This design was run with modified .lib files in place of the original ASAP7 PDK's. Gate delays, capacitances and power were changed (see the excerpt below), so these are not the results of the original ASAP7. The PDK's .lef, .gds and wire RC files are unchanged.

<file path="config.mk">
export PLATFORM = asap7
export DESIGN_NAME = cnt_updown_mod_flat
export DESIGN_NICKNAME = d
export VERILOG_FILES = /design/src/rtl/cnt_pkg.sv /design/src/rtl/cnt_updown_mod_if.sv /design/src/rtl/cnt_prescaler.sv /design/src/rtl/cnt_updown_mod.sv /design/src/flat_wrapper.sv
export SDC_FILE = /design/constraint.sdc
export NUM_CORES = 1
export LEC_CHECK = 0
export BUFFER_PORTS_ARGS = -buffer_cell BUFx2_ASAP7_75t_R
export CAP_MARGIN = 20
export CORE_MARGIN = 2.5
export CORE_UTILIZATION = 35
export CORNER = TC
export CTS_BUF_LIST = BUFx4_ASAP7_75t_R BUFx8_ASAP7_75t_R BUFx16f_ASAP7_75t_R
export DETAILED_ROUTE_END_ITERATION = 10
export GPL_TIMING_DRIVEN = 0
export HOLD_SLACK_MARGIN = 15.0
export SYNTH_ARGS = -nofsm -noshare
export SYNTH_HDL_FRONTEND = slang
export SYNTH_HIERARCHICAL = 1
export SYNTH_MINIMUM_KEEP_SIZE = 0
export SYNTH_SLANG_ARGS = --single-unit
export TC_NLDM_LIB_FILES = /design/modified/asap7sc7p5t_AO_RVT_TT_nldm_211120.lib /design/modified/asap7sc7p5t_INVBUF_RVT_TT_nldm_220122.lib /design/modified/asap7sc7p5t_OA_RVT_TT_nldm_211120.lib /design/modified/asap7sc7p5t_SIMPLE_RVT_TT_nldm_211120.lib /design/modified/asap7sc7p5t_SEQ_RVT_TT_nldm_220123.lib
</file>
<file path="constraint.sdc">
# times in ps, capacitances in fF
create_clock -name Clk -period 420 [get_ports Clk]
set_input_delay 105 -clock Clk [delete_from_list [all_inputs] [get_ports Clk]]
set_output_delay 105 -clock Clk [all_outputs]
set_load 0.5 [all_outputs]
</file>
<file path="src/rtl/cnt_pkg.sv">
// Shared types and helpers for the up/down counter.
// The counter mode enum and the terminal-count test live here.
package cnt_pkg;

    typedef enum logic [1:0] {
        CNT_WRAP    = 2'b00,
        CNT_SAT     = 2'b01,
        CNT_ONESHOT = 2'b10,
        CNT_RSVD    = 2'b11
    } cnt_mode_e;

    localparam int CNT_W_MAX = 32;

    // Callers zero-extend to CNT_W_MAX, so one helper serves any counter width up to 32.
    // A down count is terminal only at zero; a count above max is first pulled back to max.
    function automatic logic cnt_is_terminal(input logic [CNT_W_MAX-1:0] q,
                                             input logic [CNT_W_MAX-1:0] max,
                                             input logic                 up);
        return up ? (q >= max) : (q == '0);
    endfunction

endpackage

</file>
<file path="src/rtl/cnt_updown_mod_if.sv">
// Control and status bundle for the up/down counter.
// The master side drives the controls; the slave side is the counter.
interface cnt_updown_mod_if
    import cnt_pkg::*;
#(
    parameter int N     = 8,
    parameter int PRE_W = 4
);
    logic             en;
    logic             up;
    cnt_mode_e        mode;
    logic             clr;
    logic             load;
    logic [N-1:0]     din;
    logic [N-1:0]     max;
    logic [PRE_W-1:0] pre;
    logic [N-1:0]     q;
    logic             tc;
    logic             done;

    modport master (
        output en, up, mode, clr, load, din, max, pre,
        input  q, tc, done
    );

    modport slave (
        input  en, up, mode, clr, load, din, max, pre,
        output q, tc, done
    );
endinterface

</file>
<file path="src/rtl/cnt_prescaler.sv">
// Clock-enable prescaler: raises tick once every (pre+1) enabled cycles.
// The tick is combinational, so the counter can act on it in the same cycle.
module cnt_prescaler #(
    parameter int PRE_W = 4
) (
    input  logic             Clk,
    input  logic             resetn,
    input  logic             en,
    input  logic             sync_clr,
    input  logic [PRE_W-1:0] pre,
    output logic             tick
);

    logic [PRE_W-1:0] p;

    assign tick = en && (p == pre);

    // If pre is lowered below p, p keeps counting and wraps through 2^PRE_W to reach it.
    always_ff @(posedge Clk or negedge resetn) begin
        if (!resetn) begin
            p <= '0;
        end else if (sync_clr) begin
            p <= '0;
        end else if (en) begin
            if (p == pre) p <= '0;
            else          p <= p + 1'b1;
        end
    end

endmodule

</file>
<file path="src/rtl/cnt_updown_mod.sv">
// General-purpose up/down counter with modulus, wrap/saturate/one-shot modes,
// terminal-count pulse, sticky done flag and built-in prescaler.
module cnt_updown_mod
    import cnt_pkg::*;
#(
    parameter int N     = 8,
    parameter int PRE_W = 4
) (
    input  logic             Clk,
    input  logic             resetn,
    cnt_updown_mod_if.slave  bus
);

    logic [N-1:0] q_r;
    logic         tc_r;
    logic         done_r;
    logic [N-1:0] q_nxt;
    logic         tc_nxt;
    logic         done_nxt;
    logic         tick;
    logic         term;

    cnt_prescaler #(.PRE_W(PRE_W)) u_pre (
        .Clk      (Clk),
        .resetn   (resetn),
        .en       (bus.en),
        .sync_clr (bus.clr | bus.load),
        .pre      (bus.pre),
        .tick     (tick)
    );

    assign term = cnt_is_terminal(CNT_W_MAX'(q_r), CNT_W_MAX'(bus.max), bus.up);

    // A finished one-shot ignores ticks; the reserved mode falls into the wrap branch.
    always_comb begin
        q_nxt    = q_r;
        tc_nxt   = 1'b0;
        done_nxt = done_r;
        if (tick && !done_r) begin
            if (term) begin
                tc_nxt = 1'b1;
                case (bus.mode)
                    CNT_SAT: begin
                        q_nxt = bus.up ? bus.max : '0;
                    end
                    CNT_ONESHOT: begin
                        q_nxt    = bus.up ? bus.max : '0;
                        done_nxt = 1'b1;
                    end
                    default: begin
                        q_nxt = bus.up ? '0 : bus.max;
                    end
                endcase
            end else if (bus.up) begin
                q_nxt = q_r + 1'b1;
            end else if (q_r > bus.max) begin
                q_nxt = bus.max;
            end else begin
                q_nxt = q_r - 1'b1;
            end
        end
    end

    always_ff @(posedge Clk or negedge resetn) begin
        if (!resetn) begin
            q_r    <= '0;
            tc_r   <= 1'b0;
            done_r <= 1'b0;
        end else if (bus.clr) begin
            q_r    <= '0;
            tc_r   <= 1'b0;
            done_r <= 1'b0;
        end else if (bus.load) begin
            q_r    <= bus.din;
            tc_r   <= 1'b0;
            done_r <= 1'b0;
        end else begin
            q_r    <= q_nxt;
            tc_r   <= tc_nxt;
            done_r <= done_nxt;
        end
    end

    assign bus.q    = q_r;
    assign bus.tc   = tc_r;
    assign bus.done = done_r;

endmodule

</file>
<file path="src/flat_wrapper.sv">
// flat-port wrapper written by rule: the top's interface ports become plain ports
module cnt_updown_mod_flat import cnt_pkg::*;
#(
    parameter int N     = 8,
    parameter int PRE_W = 4
)
  (Clk, resetn, bus_en, bus_up, bus_mode, bus_clr, bus_load, bus_din, bus_max, bus_pre, bus_q, bus_tc, bus_done);
  cnt_updown_mod_if #(.N(N), .PRE_W(PRE_W)) bus_i ();
  input  logic Clk;
  input  logic resetn;
  input wire logic [$bits(bus_i.en)-1:0] bus_en;
  input wire logic [$bits(bus_i.up)-1:0] bus_up;
  input wire logic [$bits(bus_i.mode)-1:0] bus_mode;
  input wire logic [$bits(bus_i.clr)-1:0] bus_clr;
  input wire logic [$bits(bus_i.load)-1:0] bus_load;
  input wire logic [$bits(bus_i.din)-1:0] bus_din;
  input wire logic [$bits(bus_i.max)-1:0] bus_max;
  input wire logic [$bits(bus_i.pre)-1:0] bus_pre;
  output wire logic [$bits(bus_i.q)-1:0] bus_q;
  output wire logic [$bits(bus_i.tc)-1:0] bus_tc;
  output wire logic [$bits(bus_i.done)-1:0] bus_done;
  assign bus_i.en = bus_en;
  assign bus_i.up = bus_up;
  assign bus_i.mode = bus_mode;
  assign bus_i.clr = bus_clr;
  assign bus_i.load = bus_load;
  assign bus_i.din = bus_din;
  assign bus_i.max = bus_max;
  assign bus_i.pre = bus_pre;
  assign bus_q = bus_i.q;
  assign bus_tc = bus_i.tc;
  assign bus_done = bus_i.done;
  cnt_updown_mod #(.N(N), .PRE_W(PRE_W)) u_core (.Clk(Clk), .resetn(resetn), .bus(bus_i));
endmodule
</file>
<file path="asap7_excerpts/config.mk">
# Excerpt of asap7/config.mk
# The design's config.mk overrides what is set with ?=.
export DONT_USE_CELLS          = *x1p*_ASAP7* *xp*_ASAP7*
export DONT_USE_CELLS          += SDF* ICG*
export IO_PLACER_H             ?= M4
export IO_PLACER_V             ?= M5
export PLACE_DENSITY ?= 0.60
export MIN_ROUTING_LAYER       ?= M2
export MIN_CLK_ROUTING_LAYER   ?= M4
export MAX_ROUTING_LAYER       ?= M7
</file>
<file path="asap7_excerpts/tech.lef">
# Excerpt of asap7/lef/asap7_tech_1x_201209.lef
LAYER M1
  TYPE ROUTING ;
  DIRECTION VERTICAL ;
  PITCH 0.036 ;
  WIDTH 0.018 ;
END M1
LAYER M2
  TYPE ROUTING ;
  DIRECTION HORIZONTAL ;
  WIDTH 0.018 ;
  PITCH 0.045 0.036 ;
END M2
LAYER M3
  TYPE ROUTING ;
  DIRECTION VERTICAL ;
  PITCH 0.036 ;
  WIDTH 0.018 ;
END M3
LAYER M4
  TYPE ROUTING ;
  DIRECTION HORIZONTAL ;
  PITCH 0.048 ;
  WIDTH 0.024 ;
END M4
LAYER M5
  TYPE ROUTING ;
  DIRECTION VERTICAL ;
  PITCH 0.048 ;
  WIDTH 0.024 ;
END M5
LAYER M6
  TYPE ROUTING ;
  DIRECTION HORIZONTAL ;
  PITCH 0.064 ;
  WIDTH 0.032 ;
END M6
LAYER M7
  TYPE ROUTING ;
  DIRECTION VERTICAL ;
  PITCH 0.064 ;
  WIDTH 0.032 ;
  TYPE ROUTING ;
  DIRECTION VERTICAL ;
END M7
# Excerpt of asap7/lef/asap7sc7p5t_28_R_1x_220121a.lef
SITE asap7sc7p5t
  CLASS CORE ;
  SIZE 0.054 BY 0.270 ;
END asap7sc7p5t
</file>
<file path="asap7_excerpts/setRC.tcl">
# Excerpt of asap7/setRC.tcl
# kohm/um and fF/um, for estimates until the routed wires are extracted.
set_layer_rc -layer M2 -resistance 4.62311E-02 -capacitance 1.84542E-01
set_layer_rc -layer M3 -resistance 3.63251E-02 -capacitance 1.53955E-01
set_layer_rc -layer M4 -resistance 2.03083E-02 -capacitance 1.89434E-01
set_layer_rc -layer M5 -resistance 1.93005E-02 -capacitance 1.71593E-01
set_layer_rc -layer M6 -resistance 1.18619E-02 -capacitance 1.76146E-01
set_layer_rc -layer M7 -resistance 1.25311E-02 -capacitance 1.47030E-01
set_wire_rc -signal -resistance 3.23151E-02 -capacitance 1.73323E-01
set_wire_rc -clock -resistance 5.13971E-02 -capacitance 1.44549E-01
</file>
<file path="asap7_excerpts/modified/cells.lib">
/* modified .lib: these are not the original PDK's values */
/* Excerpt of the modified library that the flow read. Cells: for some kinds of gate, the type with
   the most instances after synthesis of the first run. Some cells of the worst setup path after
   layout of the first run are included. Delay tables are given for some arcs of that path, cut to
   the rows and columns near its slews and loads. Where several tables fit an arc's edges, the
   slowest sets its delay; tables that set no delay on this path are left out. The other tables are
   samples, cut to their first index points. All files have the units and conditions of the first.
   Everything else is left out. */
/* /design/modified/asap7sc7p5t_AO_RVT_TT_nldm_211120.lib (modified) */
library (asap7sc7p5t_AO_RVT_TT_nldm_211120) {
  delay_model : table_lookup;
  capacitive_load_unit (1,ff);
  leakage_power_unit : "1pW";
  time_unit : "1ps";
  voltage_unit : "1V";
  input_threshold_pct_fall : 50;
  input_threshold_pct_rise : 50;
  nom_voltage : 0.7;
  output_threshold_pct_fall : 50;
  output_threshold_pct_rise : 50;
  slew_lower_threshold_pct_fall : 10;
  slew_lower_threshold_pct_rise : 10;
  slew_upper_threshold_pct_fall : 90;
  slew_upper_threshold_pct_rise : 90;
  lu_table_template (delay_template_7x7_x1) {
    variable_1 : input_net_transition;
    variable_2 : total_output_net_capacitance;
  }
  cell (AO21x1_ASAP7_75t_R) {
    area : 0.08748;
    leakage_power () {
      value : 232.959;
    }
    pin (Y) {
      direction : output;
      function : "(A1 * A2) + (B)";
    }
    pin (A1) {
      direction : input;
      capacitance : 0.745074;
    }
    pin (A2) {
      direction : input;
      capacitance : 0.763827;
    }
    pin (B) {
      direction : input;
      capacitance : 0.764788;
    }
  }
  cell (AOI21x1_ASAP7_75t_R) {
    area : 0.11664;
    pin (Y) {
      direction : output;
      function : "(!A1 * !B) + (!A2 * !B)";
      timing () {
        related_pin : "A2";
        timing_sense : negative_unate;
        timing_type : combinational;
        cell_fall (delay_template_7x7_x1) {
          index_1 ("10, 20");
          index_2 ("5.76, 11.52");
          values ( \
            "25.1462, 42.6703", \
            "27.7562, 45.2898" \
          );
        }
      }
    }
    pin (A1) {
      direction : input;
      capacitance : 1.49078;
    }
    pin (A2) {
      direction : input;
      capacitance : 1.29081;
    }
    pin (B) {
      direction : input;
      capacitance : 1.52006;
    }
  }
}
/* /design/modified/asap7sc7p5t_INVBUF_RVT_TT_nldm_220122.lib (modified) */
library (asap7sc7p5t_INVBUF_RVT_TT_nldm_211120) {
  lu_table_template (delay_template_7x7_x1) {
    variable_1 : input_net_transition;
    variable_2 : total_output_net_capacitance;
  }
  cell (BUFx2_ASAP7_75t_R) {
    area : 0.0729;
    leakage_power () {
      value : 286.495;
    }
    pin (Y) {
      direction : output;
      function : "A";
      timing () {
        related_pin : "A";
        timing_sense : positive_unate;
        timing_type : combinational;
        cell_rise (delay_template_7x7_x1) {
          index_1 ("5, 10");
          index_2 ("1.44, 2.88, 5.76");
          values ( \
            "11.9974, 14.3463, 18.579", \
            "13.2567, 15.5563, 19.8666" \
          );
        }
      }
    }
    pin (A) {
      direction : input;
      capacitance : 0.667849;
    }
  }
  cell (INVx1_ASAP7_75t_R) {
    area : 0.04374;
    leakage_power () {
      value : 68.5528;
    }
    pin (Y) {
      direction : output;
      function : "!A";
      timing () {
        related_pin : "A";
        timing_sense : negative_unate;
        timing_type : combinational;
        cell_fall (delay_template_7x7_x1) {
          index_1 ("40, 80");
          index_2 ("2.88, 5.76");
          values ( \
            "22.3707, 31.8946", \
            "30.2089, 42.8997" \
          );
        }
      }
    }
    pin (A) {
      direction : input;
      capacitance : 0.570334;
    }
  }
}
/* /design/modified/asap7sc7p5t_OA_RVT_TT_nldm_211120.lib (modified) */
library (asap7sc7p5t_OA_RVT_TT_nldm_211120) {
  lu_table_template (delay_template_7x7_x1) {
    variable_1 : input_net_transition;
    variable_2 : total_output_net_capacitance;
  }
  power_lut_template (power_template_7x7_x1) {
    variable_1 : input_transition_time;
    variable_2 : total_output_net_capacitance;
  }
  cell (OA21x2_ASAP7_75t_R) {
    area : 0.10206;
    leakage_power () {
      value : 268.511;
    }
    pin (Y) {
      direction : output;
      function : "(A1 * B) + (A2 * B)";
      timing () {
        related_pin : "A1";
        timing_sense : positive_unate;
        timing_type : combinational;
        cell_rise (delay_template_7x7_x1) {
          index_1 ("5, 10");
          index_2 ("1.44, 2.88");
          values ( \
            "14.0934, 16.5575", \
            "15.1096, 17.572" \
          );
        }
      }
      internal_power () {
        related_pin : "B";
        when : "(!A1 * A2)";
        rise_power (power_template_7x7_x1) {
          index_1 ("5, 10");
          index_2 ("1.44, 2.88");
          values ( \
            "0.157901, 0.165532", \
            "0.154535, 0.161936" \
          );
        }
      }
    }
    pin (A1) {
      direction : input;
      capacitance : 0.698902;
    }
    pin (A2) {
      direction : input;
      capacitance : 0.736963;
    }
    pin (B) {
      direction : input;
      capacitance : 0.721544;
    }
  }
}
/* /design/modified/asap7sc7p5t_SIMPLE_RVT_TT_nldm_211120.lib (modified) */
library (asap7sc7p5t_SIMPLE_RVT_TT_nldm_211120) {
  lu_table_template (delay_template_7x7_x1) {
    variable_1 : input_net_transition;
    variable_2 : total_output_net_capacitance;
  }
  power_lut_template (power_template_7x7_x1) {
    variable_1 : input_transition_time;
    variable_2 : total_output_net_capacitance;
  }
  cell (AND2x2_ASAP7_75t_R) {
    area : 0.08748;
    leakage_power () {
      value : 295.078;
    }
    pin (Y) {
      direction : output;
      function : "(A * B)";
    }
    pin (A) {
      direction : input;
      capacitance : 0.43016;
    }
    pin (B) {
      direction : input;
      capacitance : 0.468427;
    }
  }
  cell (AND4x1_ASAP7_75t_R) {
    area : 0.10206;
    pin (Y) {
      direction : output;
      function : "(A * B * C * D)";
      timing () {
        related_pin : "D";
        timing_sense : positive_unate;
        timing_type : combinational;
        cell_rise (delay_template_7x7_x1) {
          index_1 ("10, 20, 40");
          index_2 ("0.72, 1.44");
          values ( \
            "26.8373, 30.4981", \
            "28.2088, 31.8636", \
            "30.4975, 34.2006" \
          );
        }
      }
    }
    pin (A) {
      direction : input;
      capacitance : 0.529212;
    }
    pin (B) {
      direction : input;
      capacitance : 0.491744;
    }
    pin (C) {
      direction : input;
      capacitance : 0.488881;
    }
    pin (D) {
      direction : input;
      capacitance : 0.505323;
    }
  }
  cell (MAJx2_ASAP7_75t_R) {
    area : 0.13122;
    leakage_power () {
      value : 418.845;
    }
    pin (Y) {
      direction : output;
      function : "(A * B) + (A * C) + (B * C)";
      timing () {
        related_pin : "A";
        timing_sense : positive_unate;
        timing_type : combinational;
        cell_rise (delay_template_7x7_x1) {
          index_1 ("5, 10");
          index_2 ("1.44, 2.88, 5.76");
          values ( \
            "14.6104, 17.2029, 21.6049", \
            "15.6049, 18.1923, 22.5941" \
          );
        }
      }
    }
    pin (A) {
      direction : input;
      capacitance : 0.60957;
    }
    pin (B) {
      direction : input;
      capacitance : 1.15026;
    }
    pin (C) {
      direction : input;
      capacitance : 0.97819;
    }
  }
  cell (NAND2x1_ASAP7_75t_R) {
    area : 0.08748;
    leakage_power () {
      value : 212.579;
    }
    pin (Y) {
      direction : output;
      function : "(!A) + (!B)";
      timing () {
        related_pin : "A";
        timing_sense : negative_unate;
        timing_type : combinational;
        cell_rise (delay_template_7x7_x1) {
          index_1 ("5, 10, 20");
          index_2 ("0.72, 1.44, 2.88");
          values ( \
            "8.50922, 10.9399, 15.6807", \
            "9.91585, 12.4263, 17.1513", \
            "12.9156, 15.3787, 20.1622" \
          );
        }
      }
    }
    pin (A) {
      direction : input;
      capacitance : 0.990183;
    }
    pin (B) {
      direction : input;
      capacitance : 0.990331;
    }
  }
  cell (NOR2x1_ASAP7_75t_R) {
    area : 0.08748;
    leakage_power () {
      value : 136.224;
    }
    pin (Y) {
      direction : output;
      function : "(!A * !B)";
      timing () {
        related_pin : "B";
        timing_sense : negative_unate;
        timing_type : combinational;
        cell_rise (delay_template_7x7_x1) {
          index_1 ("40, 80");
          index_2 ("1.44, 2.88, 5.76");
          values ( \
            "19.5973, 26.7462, 37.8694", \
            "25.3037, 34.8488, 49.794" \
          );
        }
      }
    }
    pin (A) {
      direction : input;
      capacitance : 1.22166;
    }
    pin (B) {
      direction : input;
      capacitance : 1.24096;
    }
  }
  cell (OR3x1_ASAP7_75t_R) {
    area : 0.08748;
    leakage_power () {
      value : 137.313;
    }
    pin (Y) {
      direction : output;
      function : "(A) + (B) + (C)";
    }
    pin (A) {
      direction : input;
      capacitance : 0.816282;
    }
    pin (B) {
      direction : input;
      capacitance : 0.763226;
    }
    pin (C) {
      direction : input;
      capacitance : 0.76362;
    }
  }
  cell (OR5x2_ASAP7_75t_R) {
    area : 0.13122;
    pin (Y) {
      direction : output;
      function : "(A) + (B) + (C) + (D) + (E)";
      timing () {
        related_pin : "E";
        timing_sense : positive_unate;
        timing_type : combinational;
        cell_fall (delay_template_7x7_x1) {
          index_1 ("5, 10, 20");
          index_2 ("1.44, 2.88, 5.76");
          values ( \
            "40.6468, 44.4439, 50.3901", \
            "41.4907, 45.285, 51.228", \
            "42.8807, 46.6804, 52.6007" \
          );
        }
      }
    }
    pin (A) {
      direction : input;
      capacitance : 0.713605;
    }
    pin (B) {
      direction : input;
      capacitance : 0.64788;
    }
    pin (C) {
      direction : input;
      capacitance : 0.645335;
    }
    pin (D) {
      direction : input;
      capacitance : 0.64743;
    }
    pin (E) {
      direction : input;
      capacitance : 0.698546;
    }
  }
  cell (TIEHIx1_ASAP7_75t_R) {
    area : 0.04374;
    leakage_power () {
      value : 2.1044;
    }
    pin (H) {
      direction : output;
      function : "1";
    }
  }
  cell (XNOR2x1_ASAP7_75t_R) {
    area : 0.17496;
    pin (Y) {
      direction : output;
      function : "(A * B) + (!A * !B)";
      timing () {
        related_pin : "A";
        timing_sense : positive_unate;
        timing_type : combinational;
        when : "B";
        cell_fall (delay_template_7x7_x1) {
          index_1 ("20, 40, 80, 160");
          index_2 ("0.72, 1.44, 2.88");
          values ( \
            "19.9442, 21.9546, 25.6538", \
            "24.6238, 26.6265, 30.4103", \
            "31.0746, 33.2694, 37.2003", \
            "39.8145, 42.2285, 46.3403" \
          );
        }
      }
    }
    pin (A) {
      direction : input;
      capacitance : 1.41319;
    }
    pin (B) {
      direction : input;
      capacitance : 1.41021;
    }
  }
  cell (XOR2x2_ASAP7_75t_R) {
    area : 0.16038;
    leakage_power () {
      value : 442.696;
    }
    pin (Y) {
      direction : output;
      function : "(A * !B) + (!A * B)";
      internal_power () {
        related_pin : "B";
        when : "!A";
        rise_power (power_template_7x7_x1) {
          index_1 ("5, 10");
          index_2 ("1.44, 2.88");
          values ( \
            "0.13468, 0.138892", \
            "0.132774, 0.137219" \
          );
        }
      }
    }
    pin (A) {
      direction : input;
      capacitance : 0.856378;
    }
    pin (B) {
      direction : input;
      capacitance : 0.903989;
    }
  }
}
/* /design/modified/asap7sc7p5t_SEQ_RVT_TT_nldm_220123.lib (modified) */
library (asap7sc7p5t_SEQ_RVT_TT_nldm_220123) {
  lu_table_template (delay_template_7x7) {
    variable_1 : input_net_transition;
    variable_2 : total_output_net_capacitance;
  }
  power_lut_template (passive_power_template_7x1) {
    variable_1 : input_transition_time;
  }
  cell (DFFASRHQNx1_ASAP7_75t_R) {
    area : 0.37908;
    leakage_power () {
      value : 680.99;
    }
    pin (QN) {
      direction : output;
      function : "IQN";
      timing () {
        related_pin : "CLK";
        timing_sense : non_unate;
        timing_type : rising_edge;
        cell_fall (delay_template_7x7) {
          index_1 ("5, 10, 20, 40");
          index_2 ("5.76, 11.52");
          values ( \
            "84.6776, 107.373", \
            "86.4932, 109.194", \
            "90.0246, 112.727", \
            "95.9799, 118.698" \
          );
        }
      }
    }
    pin (CLK) {
      direction : input;
      capacitance : 0.555479;
      internal_power () {
        when : "(!D * !RESETN * !SETN * !QN)";
        rise_power (passive_power_template_7x1) {
          index_1 ("5, 10");
          values ( \
            "0.221622, 0.21921" \
          );
        }
      }
    }
    pin (D) {
      direction : input;
      capacitance : 0.674015;
    }
    pin (RESETN) {
      direction : input;
      capacitance : 0.887748;
    }
    pin (SETN) {
      direction : input;
      capacitance : 1.29534;
    }
    ff (IQN,IQNN) {
      clear : "!SETN";
      clocked_on : "CLK";
      next_state : "!D";
      preset : "!RESETN";
    }
  }
}
</file>
Results with the modified .lib:
# == Use of the excerpt's cells after synthesis of the first run ==
# synth_cells_by_type
cell,n,total_area_um2
INVx1,21,0.919
OA21x2,17,1.735
DFFASRHQNx1,14,5.307
AO21x1,11,0.962
XOR2x2,10,1.604
AND2x2,10,0.875
OR3x1,10,0.875
XNOR2x1,9,1.575
NAND2x1,9,0.787
NOR2x1,6,0.525
BUFx2,6,0.437
AND4x1,5,0.510
AOI21x1,4,0.467
MAJx2,3,0.394
TIEHIx1,2,0.087
OR5x2,1,0.131
types not in the excerpt (23),73,9.360
all cells,211,26.550

# == Slew, load and delay along the final worst setup path of the first run ==
# With extracted wires. A load is pins plus wire; the timer also models wire resistance, so a delay can differ from the table's value at that load.
# layout_launch
path_type,flip-flop to flip-flop
launch_clk_at_ps,35.7
# layout_arcs
cell,arc,edges,input_wire_delay_ps,input_transition_ps,fanout,output_load_fF,cell_delay_ps
DFFASRHQNx1,CLK to QN,rise to fall,0.0,15.1,5,6.53,90.9
XNOR2x1,A to Y,fall to fall,1.1,66.7,1,0.79,29.1
OR5x2,E to Y,fall to fall,0.1,16.0,4,4.87,49.9
INVx5,A to Y,fall to rise,0.4,25.3,4,4.71,12.2
AOI21x1,A2 to Y,rise to fall,0.4,14.4,10,9.26,36.3
NOR2x1,B to Y,fall to rise,0.7,77.5,5,4.03,39.9
INVx1,A to Y,rise to fall,0.5,53.2,3,4.26,29.9
AOI211x1,C to Y,fall to rise,0.4,37.7,1,0.60,20.6
AND4x1,D to Y,rise to rise,0.0,25.8,1,0.83,29.4
OR3x1,B to Y,rise to rise,0.1,14.0,1,0.73,12.3
# layout_capture
arrival_ps,390.0
required_time_ps,439.5
slack_ps,49.4

Results with the modified .lib:
==> results.json, run 1 <==
{
  "outcome": "finished, final reports clean",
  "drv_slew": 0,
  "n_antenna_cell": 0,
  "synth_commonest_cells": "INVx1 (21), OA21x2 (17), DFFASRHQNx1 (14)",
  "multi_input_area_um2": 19.1,
  "fillCellCount": 431,
  "postCtsHoldBufs": 0,
  "drt_iter0_markers": 47,
  "syn_avg_cell_area_um2": 0.126,
  "period_minus_slack_ps": 371,
  "ys_seq_elements": 14,
  "fin_crit_sh": 0.882,
  "portBuffers": 36,
  "vias": 2187,
  "clk_latency_ps": 36,
  "cp.required_ps": 439,
  "fp.dieH_um": 13.7,
  "path_cells": "XNOR2x1 > OR5x2 > INVx5 > AOI21x1 > NOR2x1 > INVx1 > AOI211x1 > AND4x1 > OR3x1",
  "regArea_um2": 5.31,
  "coreArea_um2": 72.3,
  "grt_pass1_vias": 2044,
  "critPathSlowestCell": "DFFASRHQNx1",
  "cp_max_fo": 10,
  "totalWireLength_um": 693,
  "fin_nets": 292,
  "yosys_warnings": 34,
  "cts_setup_buffers": 0,
  "dr.pass1.iters": 4,
  "grt_first_pass_wirelength_um": 1070,
  "crit_path_start_kind": "flop",
  "post_cts_resize_count": 0,
  "grt_max_degree": 15,
  "synth.distinct_cells": 39,
  "cts_tree": "built",
  "dieArea_um2": 188,
  "crit_path_max_incr_delay_ps": 91,
  "synth_top_area_share": 0.200,
  "clock_skew_ps": 2.05,
  "place_hpwl_um": 561,
  "grt_usage": 0.0438,
  "drtAntennaViolNets": 0,
  "cts_buffers": 3,
  "htreeDepth": 1,
  "drive_gt1_frac": 0.464,
  "maxSlewHeadroom": 0.692,
  "yosysMostFrequentCell": "INVx1",
  "hold_violations": 0,
  "grt.overflow.total": 0,
  "dpl_worst_slack_ps": 35.6,
  "instances_no_fill": 325,
  "setup_viol": 0,
  "irDropWorstVdd_mv": 1.26,
  "postSynthCellCount": 211,
  "num_io_pins": 38,
  "cts_num_sinks": 14,
  "fp.dieW_um": 13.7,
  "post_drt_wl_per_cell_um": 2.13,
  "cp.arrival_ps": 390,
  "synth_flop_cell": "DFFASRHQNx1",
  "routabilityCongestion": 0.538,
  "async_flop_share": 1.00,
  "synth_area_leaders": "DFFASRHQNx1 (20%), OA21x2 (6.5%), XOR2x2 (6.0%), XNOR2x1 (5.9%), AO21x1 (3.6%)",
  "finalSetupTns_ps": 0,
  "criticalPathCategory": "flop to flop",
  "max_freq_ghz": 2.70,
  "hp-class": "input pin to asynchronous set/reset pin",
  "synth_seq_area_share": 0.200,
  "drc": 0,
  "rsz0062_at_grt": "false",
  "setup_ws_ps": 49.4,
  "viasPerCell": 6.73,
  "initial_core_util": 0.367,
  "critPathBufInv": 2,
  "rows": 31,
  "cp_top_family": "simple AND/OR/NAND/NOR gates",
  "clockBufferDepth": 2,
  "p_per_area_nw_per_um2": 4530,
  "dp.cells": 321,
  "p_leak_uw": 0.0430,
  "final_util": 0.441,
  "drv_cap": 0,
  "tightest_slew_ps": 98.4,
  "root_buffer": "BUFx4",
  "clkTransAtPathRegs_ps": 15,
  "area_growth_pct": 20.0,
  "endpoint_kind": "flop",
  "synth_top_area_cell": "DFFASRHQNx1",
  "syn-cell-area_um2": 26.6
}
==> cell families (layout without fill, tap and decap cells) <==
kind of cell               after synthesis  in the layout  share of synthesized area
xor gates and xnor gates                25             25                      0.156
buffers and inverters                   33             73                     0.0758
DFF                                     14             14                      0.200
AOI/OAI and AO/OA                       70             70                      0.325
adders and majority gates                3              3                     0.0148
other                                    2             14                    0.00329
and+or+nand+nor                         64             64                      0.225
==> state kept, by name, indices dropped and copies added (netlist names) <==
register,flops
u_core/bus.done,1
u_core/bus.q,8
u_core/bus.tc,1
u_core/u_pre/p,4
==> worst reg2reg max path, delay by kind of cell, from the launching register on <==
family	cells	stage delay [ps]
flip-flops	1	91
XOR/XNOR	1	30
AND/OR/NAND/NOR	4	132
AO/OA/AOI/OAI	2	58
buffers and inverters	2	43
==> routing by layer <==
layer  GRT usage  vias to the layer above  wire [µm]
M1             -                      845          -
M2         0.101                     1205        279
M3        0.0787                      115        315
M4        0.0179                       22         67
M5        0.0160                        0         31
M6             0                        0          0
M7             0                        -          0
==> report_power, final <==
part	total (µW)	internal (µW)	switching, µW
sequential	28.7	24.9	3.81
clock	26.1	8.78	17.3
combinational	89.6	37.3	52.3
==> layout make-up <==
type,instances,area share
clock buffer,3,0.00961
sequential,14,0.167
timing repair buffer,36,0.0823
buffer,11,0.0311
tap,62,0.0567
clock inverter,1,0.00183
inverter,22,0.0320
multi-input combinational,162,0.601
tie,14,0.0192
==> metrics by stage <==
step                      total power [µW]  hold slack [ps]  instance area [µm²]
after floorplan                        101             75.0                 27.1
after global placement                 119             78.7                 31.5
after detailed placement               119             79.6                 31.5
after CTS                              145             64.7                 31.9
after global routing                   151             63.6                 31.9
final                                  144             63.8                 31.9
==> placed cells by master (no fill, tap or decap), types with 5 or more instances in the layout <==
cell / count
AND4x1: 5
NOR2x1: 6
AO221x1: 5
OA21x2: 17
XNOR2x2: 6
AND3x1: 5
AO32x1: 8
TIEHIx1: 14
OR4x1: 6
OR2x2: 6
OR3x1: 10
INVx1: 21
BUFx2: 42
AO21x1: 11
OA211x2: 6
XOR2x2: 10
OAI21x1: 5
AND2x2: 10
DFFASRHQNx1: 14
NAND2x1: 9
XNOR2x1: 9
==> worst paths after layout <==
| path | start | end | slack [ps] | cells past startpoint |
|---|---|---|---|---|
| worst max register to register | u_core/u_pre/p[0] | u_core/bus.q[4] | 49 | 9 |
| worst max-delay path | u_core/u_pre/p[0] | u_core/bus.q[4] | 49 | 9 |
| min in group Clk | u_core/bus.done | u_core/bus.done | 80 | 1 |
| max in group asynchronous | resetn | u_core/bus.tc | 338 | 1 |
| worst min register to register | u_core/bus.done | u_core/bus.done | 80 | 1 |
| worst min-delay path | resetn | u_core/u_pre/p[1] | 64 | 1 |
No activity file was read; power rests on OpenSTA's default activity.
==> inputs of run 2 (changes only) <==
--- a/config.mk
+++ b/config.mk
@@ -10,7 +10,7 @@
 export CORE_MARGIN = 2.5
 export CORE_UTILIZATION = 35
 export CORNER = TC
-export CTS_BUF_LIST = BUFx4_ASAP7_75t_R BUFx8_ASAP7_75t_R BUFx16f_ASAP7_75t_R
+export CTS_BUF_LIST = BUFx16f_ASAP7_75t_R
 export DETAILED_ROUTE_END_ITERATION = 10
 export GPL_TIMING_DRIVEN = 0
 export HOLD_SLACK_MARGIN = 15.0
Results with the modified .lib:
==> run 2 against run 1 <==
  * Die area stayed put
  * Via count fell by 0.59%
  * Non-clock buffer count unchanged
  * Utilization up 0.91 points
  * Global-route usage is essentially flat
  * Maximum frequency rose by 0.13%
  * Sequential cell count stayed put
  * Sequential power about the same
  * Clock power increased by 110%
  * Worst hold slack improved by 14 ps
  * Highest routed layer unchanged
==> results.json, run 2 (synthesis gave the netlist of run 1 again) <==
{
  "m2_length_um": 282,
  "critPathSlowestCell": "DFFASRHQNx1",
  "crit_path_max_incr_delay_ps": 88,
  "cp_max_fo": 10,
  "drv_cap": 0,
  "outcome": "finished, final reports clean",
  "grt_pass1_vias": 2056,
  "crit_path_start_kind": "flop",
  "num_io_pins": 38,
  "final_common_cell": "BUFx2",
  "instances_no_fill": 325,
  "cp.required_ps": 427,
  "drv_slew": 0,
  "grt_usage": 0.0439,
  "n_antenna_cell": 0,
  "criticalPathCategory": "flop to flop",
  "drt_iter0_markers": 44,
  "setup_viol": 0,
  "hp-class": "input pin to asynchronous set/reset pin",
  "fillCellCount": 427,
  "finalSetupTns_ps": 0,
  "root_buffer": "BUFx16f",
  "vias": 2174,
  "cp.arrival_ps": 378,
  "cts_buffers": 3,
  "fp.dieW_um": 13.7,
  "rsz0062_at_grt": "false",
  "cts_setup_buffers": 0,
  "drive_gt1_frac": 0.464,
  "p_per_area_nw_per_um2": 5310,
  "endpoint_kind": "flop",
  "maxSlewHeadroom": 0.692,
  "place_hpwl_um": 561,
  "viasPerCell": 6.69,
  "post_cts_resize_count": 0,
  "clkTransAtPathRegs_ps": 7,
  "cts_tree": "built",
  "clockBufferDepth": 2,
  "grt_max_degree": 15,
  "path_cells": "XNOR2x1 > OR5x2 > INVx5 > AOI21x1 > NOR2x1 > INVx1 > AOI211x1 > AND4x1 > OR3x1",
  "drtAntennaViolNets": 0,
  "multi_input_area_um2": 19.1,
  "hold_violations": 0,
  "fin_crit_sh": 0.881,
  "final_util": 0.450,
  "dp.cells": 321,
  "area_growth_pct": 22.5,
  "portBuffers": 36,
  "p_leak_uw": 0.0455,
  "tightest_slew_ps": 98.4,
  "clock_skew_ps": 1.23,
  "coreArea_um2": 72.3,
  "grt.overflow.total": 0,
  "htreeDepth": 1,
  "regArea_um2": 5.31,
  "totalWireLength_um": 691,
  "period_minus_slack_ps": 370,
  "dieArea_um2": 188,
  "fp.dieH_um": 13.7,
  "post_drt_wl_per_cell_um": 2.13,
  "largest_reg_flops": 8,
  "postCtsHoldBufs": 0,
  "final_cell_mix": "BUFx2 (42), INVx1 (21), OA21x2 (17), DFFASRHQNx1 (14), TIEHIx1 (14)",
  "route.m4.wl_um": 65,
  "routabilityCongestion": 0.538,
  "fin_nets": 292,
  "dr.pass1.iters": 2,
  "irDropWorstVdd_mv": 1.78,
  "grt_first_pass_wirelength_um": 1070,
  "rows": 31,
  "drc": 0,
  "max_freq_ghz": 2.70,
  "cts_num_sinks": 14,
  "reg2regPathDepth": 9,
  "clk_latency_ps": 26,
  "initial_core_util": 0.367,
  "wl_m3_um": 310
}
run 2: cell count changes in the layout (fill, tap and decap cells not counted):
cell / previous run / this run
BUFx4: 3 / 0
BUFx16f: 0 / 3
run 2: worst paths after layout:
kind,startpoint,endpoint,slack [ps]
setup / recovery,u_core/u_pre/p[0],u_core/bus.q[4],50
hold / removal,resetn,u_core/u_pre/p[1],77
setup reg to reg,u_core/u_pre/p[0],u_core/bus.q[4],50
hold reg to reg,u_core/bus.done,u_core/bus.done,79
max in group asynchronous,resetn,u_core/bus.q[4],325
min in group Clk,u_core/bus.done,u_core/bus.done,79
run 2: layout make-up:
cell class,instances,area share
clock buffer,3,0.0296
tie,14,0.0188
tap,62,0.0556
multi-input combinational,162,0.589
timing repair buffer,36,0.0807
clock inverter,1,0.00179
inverter,22,0.0314
sequential,14,0.163
buffer,11,0.0305
run 2: through the flow:
stage | hold WS [ps] | power (µW) | worst slack (ps) | cell area [µm²]
final | 77.5 | 173 | 49.9 | 32.5
after CTS | 77.7 | 174 | 52.4 | 32.5
after detailed placement | 79.6 | 119 | 35.6 | 31.5
after global placement | 78.7 | 119 | 35.5 | 31.5
after floorplan | 75.0 | 101 | 81.2 | 27.1
after global routing | 78.2 | 180 | 39.4 | 32.5
run 2: routing by layer:
layer / part of all wire / global-route usage
M2: 0.41 / 0.100
M3: 0.45 / 0.0787
M4: 0.094 / 0.0179
M5: 0.046 / 0.0172
M6: 0 / 0
M7: 0 / 0
run 2: critical path, delay by kind of cell, from the launching register on:
family                 cells  cell delay [ps]
AO/OA/AOI/OAI              2               57
flip-flops                 1               88
XOR/XNOR                   1               29
AND/OR/NAND/NOR            4              131
buffers and inverters      2               42
run 2: where the power goes:
part           switching (µW)  total (µW)  internal [µW]
sequential               3.79        28.9           25.1
clock                    22.0        54.2           32.2
combinational            52.3        89.7           37.3
total                    78.1         173           94.6
==> inputs of run 3 (changes only) <==
--- a/config.mk
+++ b/config.mk
@@ -7,6 +7,7 @@
 export LEC_CHECK = 0
 export BUFFER_PORTS_ARGS = -buffer_cell BUFx2_ASAP7_75t_R
 export CAP_MARGIN = 20
+export CORE_ASPECT_RATIO = 0.9
 export CORE_MARGIN = 2.5
 export CORE_UTILIZATION = 35
 export CORNER = TC
@@ -14,6 +15,7 @@
 export DETAILED_ROUTE_END_ITERATION = 10
 export GPL_TIMING_DRIVEN = 0
 export HOLD_SLACK_MARGIN = 15.0
+export REMOVE_ABC_BUFFERS = 1
 export SYNTH_ARGS = -nofsm -noshare
 export SYNTH_HDL_FRONTEND = slang
 export SYNTH_HIERARCHICAL = 1
Results with the modified .lib:
==> run 3 against run 2 <==
  * Final cell count fell by 4.6%
  * Global-route usage decreased by 0.15 points
  * Sequential cell count unchanged
  * Sequential share of layout area rose by 0.57 points
==> results.json, run 3 (synthesis gave the netlist of run 1 again) <==
{
  "crit_path_max_incr_delay_ps": 88,
  "initial_core_util": 0.372,
  "finalSetupTns_ps": 0,
  "coreArea_um2": 71.5,
  "htreeDepth": 1,
  "drc": 0,
  "cp_top_family": "simple AND/OR/NAND/NOR gates",
  "hp-class": "input pin to asynchronous set/reset pin",
  "maxSlewHeadroom": 0.607,
  "clk_latency_ps": 25,
  "drt_iter0_markers": 74,
  "grt.overflow.total": 0,
  "setup_ws_ps": 51.1,
  "drtAntennaViolNets": 0,
  "cp.required_ps": 426,
  "num_io_pins": 38,
  "routabilityCongestion": 0.570,
  "critPathBufInv": 2,
  "crit_path_start_kind": "flop",
  "outcome": "finished, final reports clean",
  "final_common_cell": "BUFx2",
  "rsz0062_at_grt": "false",
  "fin_nets": 282,
  "fp.dieH_um": 13.3,
  "m2_length_um": 280,
  "wl_m3_um": 287,
  "post_cts_resize_count": 0,
  "regArea_um2": 5.31,
  "cp_max_fo": 10,
  "drv_cap": 0,
  "criticalPathCategory": "flop to flop",
  "totalWireLength_um": 672,
  "dr.pass1.iters": 4,
  "grt_first_pass_wirelength_um": 1040,
  "grt_busiest_layer": "M2",
  "drv_slew": 0,
  "p_leak_uw": 0.0426,
  "post_drt_wl_per_cell_um": 2.17,
  "rows": 29,
  "fillCellCount": 388,
  "fp.dieW_um": 14.2,
  "cts_setup_buffers": 0,
  "viasPerCell": 6.92,
  "fin_crit_sh": 0.878,
  "clockBufferDepth": 2,
  "portBuffers": 37,
  "cts_buffers": 3,
  "irDropWorstVdd_mv": 2.01,
  "route.m4.wl_um": 70,
  "area_growth_pct": 18.4,
  "n_antenna_cell": 0,
  "endpoint_kind": "flop",
  "use_m4": 0.0166,
  "drive_gt1_frac": 0.440,
  "tightest_slew_ps": 126,
  "path_cells": "XNOR2x1 > OR5x2 > INVx5 > AOI21x1 > NOR2x1 > INVx1 > AOI211x1 > AND4x1 > OR3x1",
  "root_buffer": "BUFx16f",
  "clock_skew_ps": 1.43,
  "dieArea_um2": 188,
  "p_per_area_nw_per_um2": 5280,
  "dpl_worst_slack_ps": 33.5,
  "hold_violations": 0,
  "max_freq_ghz": 2.71,
  "cts_tree": "built",
  "cts_num_sinks": 14,
  "use_m3": 0.0727,
  "setup_viol": 0,
  "place_hpwl_um": 543,
  "vias": 2145,
  "period_minus_slack_ps": 369,
  "cp.arrival_ps": 375,
  "multi_input_area_um2": 19.1,
  "grt_pass1_vias": 2009,
  "grt_max_degree": 20,
  "critPathSlowestCell": "DFFASRHQNx1",
  "largest_reg_flops": 8,
  "clkTransAtPathRegs_ps": 6,
  "power_uw": 166,
  "postCtsHoldBufs": 0,
  "grt_usage": 0.0424,
  "use_m2": 0.101,
  "final_cell_mix": "BUFx2 (37), INVx1 (21), OA21x2 (17), DFFASRHQNx1 (14), TIEHIx1 (14)"
}
run 3: cell count changes in the layout (fill, tap and decap cells not counted), sizes merged:
| cell | previous run | this run |
|---|---|---|
| BUF | 50 | 40 |
| INV | 23 | 22 |
run 3: stage by stage:
| step | util | cell area (µm²) | hold slack (ps) | cells |
|---|---|---|---|---|
| 2_1_floorplan | - | 26.1 | 75.0 | 212 |
| 3_3_place_gp | 0.426 | 30.5 | 77.9 | 307 |
| 3_5_place_dp | 0.426 | 30.5 | 79.9 | 307 |
| 4_1_cts | 0.440 | 31.4 | 78.7 | 310 |
| 5_1_grt | 0.440 | 31.4 | 79.3 | 310 |
| 6_report | 0.440 | 31.4 | 78.7 | 310 |
run 3: per-layer routing:
| layer | part of all wire | vias up |
|---|---|---|
| M5 | 0.051 | 0 |
| M2 | 0.42 | 1173 |
| M7 | 0 | - |
| M3 | 0.43 | 126 |
| M4 | 0.10 | 19 |
| M1 | - | 827 |
| M6 | 0 | 0 |
run 3: path summary, 6_finish.rpt:
path	from	endpoint	slack [ps]	cells after the start
max in group asynchronous	resetn	u_core/bus.q[1]	326	1
hold reg to reg	u_core/bus.done	u_core/bus.done	79	1
min in group Clk	u_core/bus.done	u_core/bus.done	79	1
setup reg to reg	u_core/u_pre/p[0]	u_core/bus.q[4]	51	9
setup / recovery	u_core/u_pre/p[0]	u_core/bus.q[4]	51	9
hold / removal	resetn	u_core/u_pre/p[3]	79	1
run 3: layout make-up:
cell class / count / area share
Sequential cell: 14 / 0.169
Clock buffer: 3 / 0.0306
Tap cell: 58 / 0.0538
Tie cell: 14 / 0.0195
Multi-Input combinational cell: 162 / 0.609
Inverter: 22 / 0.0325
Timing Repair Buffer: 37 / 0.0858
run 3: report_power, final:
group / leakage, µW / internal, µW / switching, µW
Combinational: 0.0343 / 34.9 / 43.9
Sequential: 0.00504 / 25.2 / 11.0
Clock: 0.00322 / 31.7 / 19.2
